### config.mk
export PLATFORM = asap7
export DESIGN_NAME = param_memory_flat
export DESIGN_NICKNAME = d
export VERILOG_FILES = /design/src/rtl/param_memory_if.sv /design/src/rtl/param_memory.sv /design/src/flat_wrapper.sv
export SDC_FILE = /design/constraint.sdc
export NUM_CORES = 2
export LEC_CHECK = 0
export BUFFER_PORTS_ARGS = -buffer_cell BUFx2_ASAP7_75t_R
export CAP_MARGIN = 0
export CORE_MARGIN = 1
export CORE_UTILIZATION = 62
export CORNER = BC
export DETAILED_ROUTE_END_ITERATION = 6
export HOLD_SLACK_MARGIN = 5.0
export PLACE_DENSITY = 0.8
export SYNTH_ARGS = -nofsm -noshare
export SYNTH_HDL_FRONTEND = slang
export SYNTH_SLANG_ARGS = --single-unit
### constraint.sdc
# times in ps, capacitances in fF
create_clock -name clk -period 310 [get_ports clk]
set_input_delay 15.5 -clock clk [delete_from_list [all_inputs] [get_ports clk]]
set_output_delay 15.5 -clock clk [all_outputs]
set_load 3 [all_outputs]
### src/rtl/param_memory_if.sv
// Request/response bus of param_memory.
// A request is taken at a rising edge when busy=0 and read|write=1; no ready/valid back-pressure
// exists beyond busy, and results come back unconditionally on Dout/dout_valid.
interface param_memory_if #(
    parameter int DATA_W = 16,
    parameter int ADDR_W = 16
) ();
    logic              read;
    logic              write;
    logic [ADDR_W-1:0] address;
    logic [DATA_W-1:0] Din;
    logic [DATA_W-1:0] Dout;
    logic              dout_valid;
    logic              busy;
    logic              addr_err;

    modport master (
        output read, write, address, Din,
        input  Dout, dout_valid, busy, addr_err
    );

    modport slave (
        input  read, write, address, Din,
        output Dout, dout_valid, busy, addr_err
    );
endinterface

### src/rtl/param_memory.sv
// Single-port word memory with a 1- or 2-cycle registered read path and out-of-range flagging.
// Define PARAM_MEMORY_CLEAR_EN to zero every word after reset (busy while sweeping).
module param_memory #(
    parameter int DATA_W = 16,
    parameter int ADDR_W = 16,
    parameter int DEPTH  = 256,
    parameter int RD_LAT = 1
) (
    input  logic          clk,
    input  logic          rst_n,
    param_memory_if.slave bus,
    output logic          state_dbg
);
    localparam int IW = (DEPTH > 1) ? $clog2(DEPTH) : 1;
    localparam logic [ADDR_W:0] DEPTH_A = (ADDR_W+1)'(DEPTH);

    logic [DATA_W-1:0] mem [DEPTH];

    logic              busy_i;
    logic              accept;
    logic              acc_rd;
    logic              acc_wr;
    logic              in_range;
    logic              clr_we;
    logic [IW-1:0]     clr_idx;
    logic              mem_we;
    logic [IW-1:0]     mem_waddr;
    logic [DATA_W-1:0] mem_wdata;

    assign in_range = ({1'b0, bus.address} < DEPTH_A);
    assign accept   = !busy_i && (bus.read || bus.write);
    // Read wins when both strobes are high; the write is simply dropped.
    assign acc_rd   = accept && bus.read;
    assign acc_wr   = accept && bus.write && !bus.read;

`ifdef PARAM_MEMORY_CLEAR_EN
    typedef enum logic {
        IDLE  = 1'b0,
        CLEAR = 1'b1
    } state_t;

    localparam logic [IW-1:0] LAST_IDX = IW'(DEPTH - 1);

    state_t        state;
    state_t        state_nx;
    logic [IW-1:0] clr_idx_nx;

    always_ff @(posedge clk) begin
        if (!rst_n) begin
            state   <= CLEAR;
            clr_idx <= '0;
        end else begin
            state   <= state_nx;
            clr_idx <= clr_idx_nx;
        end
    end

    always_comb begin
        state_nx   = state;
        clr_idx_nx = clr_idx;
        clr_we     = 1'b0;
        case (state)
            CLEAR: begin
                clr_we     = 1'b1;
                clr_idx_nx = clr_idx + IW'(1);
                if (clr_idx == LAST_IDX) begin
                    state_nx   = IDLE;
                    clr_idx_nx = '0;
                end
            end
            default: ;
        endcase
    end

    assign busy_i    = (state == CLEAR);
    assign state_dbg = state;
`else
    assign clr_we    = 1'b0;
    assign clr_idx   = '0;
    assign busy_i    = 1'b0;
    assign state_dbg = 1'b0;
`endif

    assign bus.busy = busy_i;

    always_comb begin
        mem_we    = 1'b0;
        mem_waddr = bus.address[IW-1:0];
        mem_wdata = bus.Din;
        if (clr_we) begin
            mem_we    = 1'b1;
            mem_waddr = clr_idx;
            mem_wdata = '0;
        end else if (acc_wr && in_range) begin
            mem_we = 1'b1;
        end
    end

    // Storage has no reset: contents survive rst_n unless the clear sweep runs.
    always_ff @(posedge clk) begin
        if (rst_n && mem_we) begin
            mem[mem_waddr] <= mem_wdata;
        end
    end

    logic              s1_v;
    logic              s1_err;
    logic [DATA_W-1:0] s1_d;

    always_ff @(posedge clk) begin
        if (!rst_n) begin
            s1_v   <= 1'b0;
            s1_err <= 1'b0;
        end else begin
            s1_v   <= acc_rd;
            s1_err <= accept && !in_range;
        end
    end

    always_ff @(posedge clk) begin
        if (acc_rd) begin
            s1_d <= in_range ? mem[bus.address[IW-1:0]] : '0;
        end
    end

    logic              dv_pre;
    logic [DATA_W-1:0] d_pre;

    if (RD_LAT == 2) begin : g_lat2
        logic              s2_v;
        logic [DATA_W-1:0] s2_d;

        always_ff @(posedge clk) begin
            if (!rst_n) begin
                s2_v <= 1'b0;
            end else begin
                s2_v <= s1_v;
            end
        end

        always_ff @(posedge clk) begin
            if (s1_v) begin
                s2_d <= s1_d;
            end
        end

        assign dv_pre = s2_v;
        assign d_pre  = s2_d;
    end else begin : g_lat1
        assign dv_pre = s1_v;
        assign d_pre  = s1_d;
    end

    // addr_err taps stage 1 directly so its timing does not move with RD_LAT.
    always_ff @(posedge clk) begin
        if (!rst_n) begin
            bus.Dout       <= '0;
            bus.dout_valid <= 1'b0;
            bus.addr_err   <= 1'b0;
        end else begin
            bus.dout_valid <= dv_pre;
            bus.addr_err   <= s1_err;
            if (dv_pre) begin
                bus.Dout <= d_pre;
            end
        end
    end
endmodule

### src/flat_wrapper.sv
// flat-port wrapper written by rule: the top's interface ports become plain ports
module param_memory_flat 
#(
    parameter int DATA_W = 16,
    parameter int ADDR_W = 16,
    parameter int DEPTH  = 256,
    parameter int RD_LAT = 1
)
  (clk, rst_n, state_dbg, bus_read, bus_write, bus_address, bus_Din, bus_Dout, bus_dout_valid, bus_busy, bus_addr_err);
  param_memory_if #(.DATA_W(DATA_W), .ADDR_W(ADDR_W)) bus_i ();
  input  logic clk;
  input  logic rst_n;
  output logic state_dbg;
  input wire logic [$bits(bus_i.read)-1:0] bus_read;
  input wire logic [$bits(bus_i.write)-1:0] bus_write;
  input wire logic [$bits(bus_i.address)-1:0] bus_address;
  input wire logic [$bits(bus_i.Din)-1:0] bus_Din;
  output wire logic [$bits(bus_i.Dout)-1:0] bus_Dout;
  output wire logic [$bits(bus_i.dout_valid)-1:0] bus_dout_valid;
  output wire logic [$bits(bus_i.busy)-1:0] bus_busy;
  output wire logic [$bits(bus_i.addr_err)-1:0] bus_addr_err;
  assign bus_i.read = bus_read;
  assign bus_i.write = bus_write;
  assign bus_i.address = bus_address;
  assign bus_i.Din = bus_Din;
  assign bus_Dout = bus_i.Dout;
  assign bus_dout_valid = bus_i.dout_valid;
  assign bus_busy = bus_i.busy;
  assign bus_addr_err = bus_i.addr_err;
  param_memory #(.DATA_W(DATA_W), .ADDR_W(ADDR_W), .DEPTH(DEPTH), .RD_LAT(RD_LAT)) u_core (.clk(clk), .rst_n(rst_n), .bus(bus_i), .state_dbg(state_dbg));
endmodule
Word level (Yosys, flattened, before mapping)
Memories as Yosys holds them, arrays and structs flattened. A register that Yosys moved wholly into a read port is not among the register bits. Cells that the tools add are included.

Flip-flop bits (word level): 20. RAM bits: 4096. Bits of input ports: 36. Output and inout port bits: 20. Memories kept: 1.

$lt $le $gt $ge: 1. Multiplexer cells: 3. Reductions and logical operators: 10.

Memory list: u_core.mem (words 256, width 16, read ports 1, clocked after Yosys merged registers in 1, wr ports 1, RTL line param_memory.sv:17) `logic [DATA_W-1:0] mem [DEPTH];`.

Operators by type and width (count): $lt 16x9->1 const B (1); $logic_and 1x1->1 (6); $logic_not 1->1 (3); $mux 1 (3); $logic_or 1x1->1 (1).

Depth between registers and ports, before layout
Depth after elaboration: 8. Gate-level depth with buffers: 11. Depth with buffers taken out: 7.

Worst setup path after synthesis
OpenSTA, ideal clock, no wires.

Kind: input to register. Start: input port bus_address[12]. End: memory u_core.mem[3][10]. Library setup time: 15.2 ps. Data arrival time: 223.1 ps. Data required time: 294.8 ps. Setup slack: 71.7 ps. Stages on the path: 9. Buffers on the path: 3. Cells stage by stage: OR4x1 OR5x1 OR3x1 OR2x2 BUFx6f BUFx12f NOR2x2 BUFx2 AO21x1.

Cells in the longest elaborated chain, start to end: 6.

Ends and longest elaborated chain: from (decl) (RTL line flat_wrapper.sv:16) `input wire logic [$bits(bus_i.address)-1:0] bus_address;`; $lt 16x9->1 (RTL line param_memory.sv:30) `assign in_range = ({1'b0, bus.address} < DEPTH_A);`; $logic_and 1x1->1 (RTL line param_memory.sv:94) `end else if (acc_wr && in_range) begin`; $mux 1 (RTL line param_memory.sv:94); $logic_and 1x1->1 (RTL line param_memory.sv:101) `if (rst_n && mem_we) begin`; $mux 1 (RTL line param_memory.sv:101); $mux 1 (not written as such) (RTL line param_memory.sv:102) `mem[mem_waddr] <= mem_wdata;`; to (decl) (RTL line param_memory.sv:17).

Every way passes these cells.

Final worst setup path
Start: input port rst_n. End: memory u_core.mem[121][8].

Cells in the longest elaborated chain, start to end: 3.

Ends and longest elaborated chain: from (decl) (RTL line flat_wrapper.sv:12) `input logic rst_n;`; $logic_and 1x1->1 (RTL line param_memory.sv:101); $mux 1 (RTL line param_memory.sv:101); $mux 1 (not written as such) (RTL line param_memory.sv:102).

Every way passes these cells.

==> run metrics <==
outcome complete, but fails checks; violated checks max-slew violations; most frequent cell after synthesis AO21x1; Crit path largest cell delay 48 ps; most frequent CP cell BUFx2; Tcrit/Tclk final 86.4%; Distinct cells, synth 31; die area 0.00472 mm2; Top FF cell, synth DFFHQNx1; worst path bufs/invs 11; xor-xnor portion of the synthesized cell area 0%; setup violators final 0; Netlist Area Pre-Place 0.00276 mm2; pre-CTS setup slack -7.07 ps; I/O pin count 56; Synth warnings 1; setup TNS 0 ps; setup slack, reg-to-reg 84 ps; fin. max-slew vios 3; VDD IR max 8610 uV; DP HPWL 42700 um; PwrDens 14100 mW/mm2; Compound-Gate Fraction of Synth Area 26.3%; CTS Buffer Depth 4; simple-gate share of the synthesized area 21.3%; Synth area leader DFFHQNx1; Max Cap Viol 0; total placed cells including tap cells 21514; CTS clk-pin slew, worst paths 19 ps; Worst-Margin Slew 322 ps; worst relative slew slack -0.489%; Clk Latency, worst-skew pair 118 ps; FMAX 3730 MHz; Critical R2R Capture u_core.d_pre[4]; Initial DRC Count 5839; synth top area cells DFFHQNx1, AO21x1, NOR2x1; drt wl/cell 2.90 um; Avg Cell Area, Syn 0.128 um2; DR vias/cell 8.46; Die X 68.7 um; Post-Route Skew 17.6 ps; root buffer cell BUFx16f; final setup margin 42.0 ps; Req. time, crit path 412 ps; FF+latch count, synth 4132; Final Hold Violating Endpoints 0; Die H 68.7 um; Synth async-reset ratio 0%; CTS tree built; CP arrival 370 ps; Via Count 186601; RSZ-0062 raised after global routing false; Port Buffers 53; Sink Count 4132; share of layout cells above drive strength 1 23.4%; GRT Total Usage 15.6%; Worst Path Max Fanout 20; post-route ant nets 0; GRT overflow 0; WHS Path Cells 6; R2R depth 7; Starting Density 62.3%; Crit path max-delay family buffers and inverters; H-tree levels 4; leakage 1.94 uW; post-layout instance count excluding filler cells 22052; vias in the first global route 160346; Synth top cells by count AO21x1, DFFHQNx1, NOR2x1; Post-Route WL 63900 um; post-synth top area share 43.6%; hold path endpoint u_core.mem[74][5]; Post-Synthesis Cells 21527; n_diodes 0; post-synthesis adder-cell area fraction 0%; post-route minimum period 268 ps; number of CTS-inserted buffers 205; Setup crit start kind input port; Layout Nets 21184; Setup CP Type input port to flip-flop; # rows 246; DRC 0; hold path start bus_Din[5]; largest family of logic cells by synthesized area compound AO/OA/AOI/OAI gates; GP Congestion 0.602; Slowest cell on crit path OR5x1; min-delay worst type input port to flip-flop; P&R area growth vs syn 4.68%; Reg2Reg Launch Point u_core.mem[95][4]; first-pass GRT wire length 93600 um; Critical Path Sink Type flip-flop; largest net degree at the start of global routing 74; DR pass1 iterations 5; sequential area share after synthesis 43.6%; Core ar. 0.00443 mm2; CP cell instances BUFx2 > BUFx2 > BUFx2 > BUFx2 > BUFx2 > INVx1 > OR5x1 > OR3x2 > BUFx2 > NOR2x2 > BUFx2 > BUFx6f > AND2x4 > BUFx6f > NOR2x1 > AO21x1 > BUFx2
## per-layer routing
metal  GRT usage [%]  part of all wire [%]  vias to the layer above  routed length, um
M6           0.00912                 0.019                        4                 12
M4              4.07                    15                      910               9440
M5              2.27                   2.3                       20               1500
M7           0.00696                0.0063                        -                  4
M1                 -                     -                    70728                  -
M3              31.9                    48                    13028              30800
M2              37.7                    35                   101911              22200
## layout by cell type (no fill, tap or decap), types with 6 or more instances in the layout
| cell type | n |
|---|---|
| AO31x2 | 35 |
| BUFx24 | 207 |
| BUFx4f | 31 |
| INVx1 | 1603 |
| OA21x2 | 120 |
| AND2x4 | 122 |
| AND5x1 | 31 |
| AO21x1 | 4312 |
| AO21x2 | 100 |
| NAND2x2 | 6 |
| OR3x1 | 20 |
| BUFx3 | 649 |
| AO222x2 | 120 |
| NAND2x1 | 1594 |
| AND3x1 | 11 |
| NOR2x1 | 4124 |
| OR2x2 | 497 |
| BUFx16f | 17 |
| BUFx2 | 242 |
| OR4x1 | 10 |
| OR3x2 | 6 |
| BUFx12 | 40 |
| AND2x2 | 92 |
| OAI21x1 | 488 |
| OA211x2 | 1577 |
| INVx3 | 25 |
| DFFHQNx1 | 4132 |
| BUFx6f | 606 |
| BUFx5 | 16 |
| NOR2x2 | 69 |
| OA33x2 | 384 |
## cell families after synthesis
kind of cell | count (synthesis)
AOI/OAI and AO/OA | 7137
buffers and inverters | 3672
DFF | 4132
other | 1
and+or+nand+nor | 6585
## tightest hold or removal path: stages
cell and delay, ps:
BUFx2 10, BUFx2 12, BUFx2 12, BUFx5 16
BUFx2 33, AO21x1 32
## cell type report
type                       instances  area, um2
inverter                        1606       70.4
fill                           21210       1540
sequential                      4132       1200
tap                              740       21.6
clock inverter                    39       5.22
clock buffer                     332        110
timing repair buffer            1479        164
tie                                2     0.0875
multi-input combinational      13722       1310
## through the flow
stage | power, uW | instance area (um2) | hold WS [ps] | util [%]
detailed placement | 23500 | 2760 | 33.5 | 62.4
floorplan | 23000 | 2760 | 19.0 | -
finish | 40700 | 2890 | 26.0 | 65.3
global placement | 23500 | 2760 | 33.0 | 62.4
CTS | 40700 | 2890 | 5.77 | 65.3
global route | 41200 | 2890 | 18.4 | 65.3
## state kept, by name, summed over array words and instances (netlist names)
name	count
u_core.bus.dout_valid	1
u_core.bus.Dout	16
u_core.s1_err	1
u_core.mem	4096
u_core.dv_pre	1
u_core.bus.addr_err	1
u_core.d_pre	16
## power by group
group	switching, uW	internal [uW]	total, uW
clock	7250	10600	17900
combinational	1640	1170	2810
sequential	12.7	20000	20000
## worst max path at each step
| stage | startpoint | end | depth (start not counted) |
|---|---|---|---|
| floorplan | bus_address[12] | u_core.mem[3][10] | 9 |
| global route | rst_n | u_core.mem[121][8] | 17 |
| finish | rst_n | u_core.mem[121][8] | 17 |
| CTS | u_core.bus.Dout[14] | bus_Dout[14] | 2 |
| global placement | bus_address[1] | u_core.d_pre[4] | 11 |
| detailed placement | bus_address[3] | u_core.d_pre[13] | 10 |
## what timing repair did
action	CTS	global route
endpoints found under the hold margin	3844	0
hold buffers	167	0
setup buffers	0	0
Power figures use the tool's default switching activity.
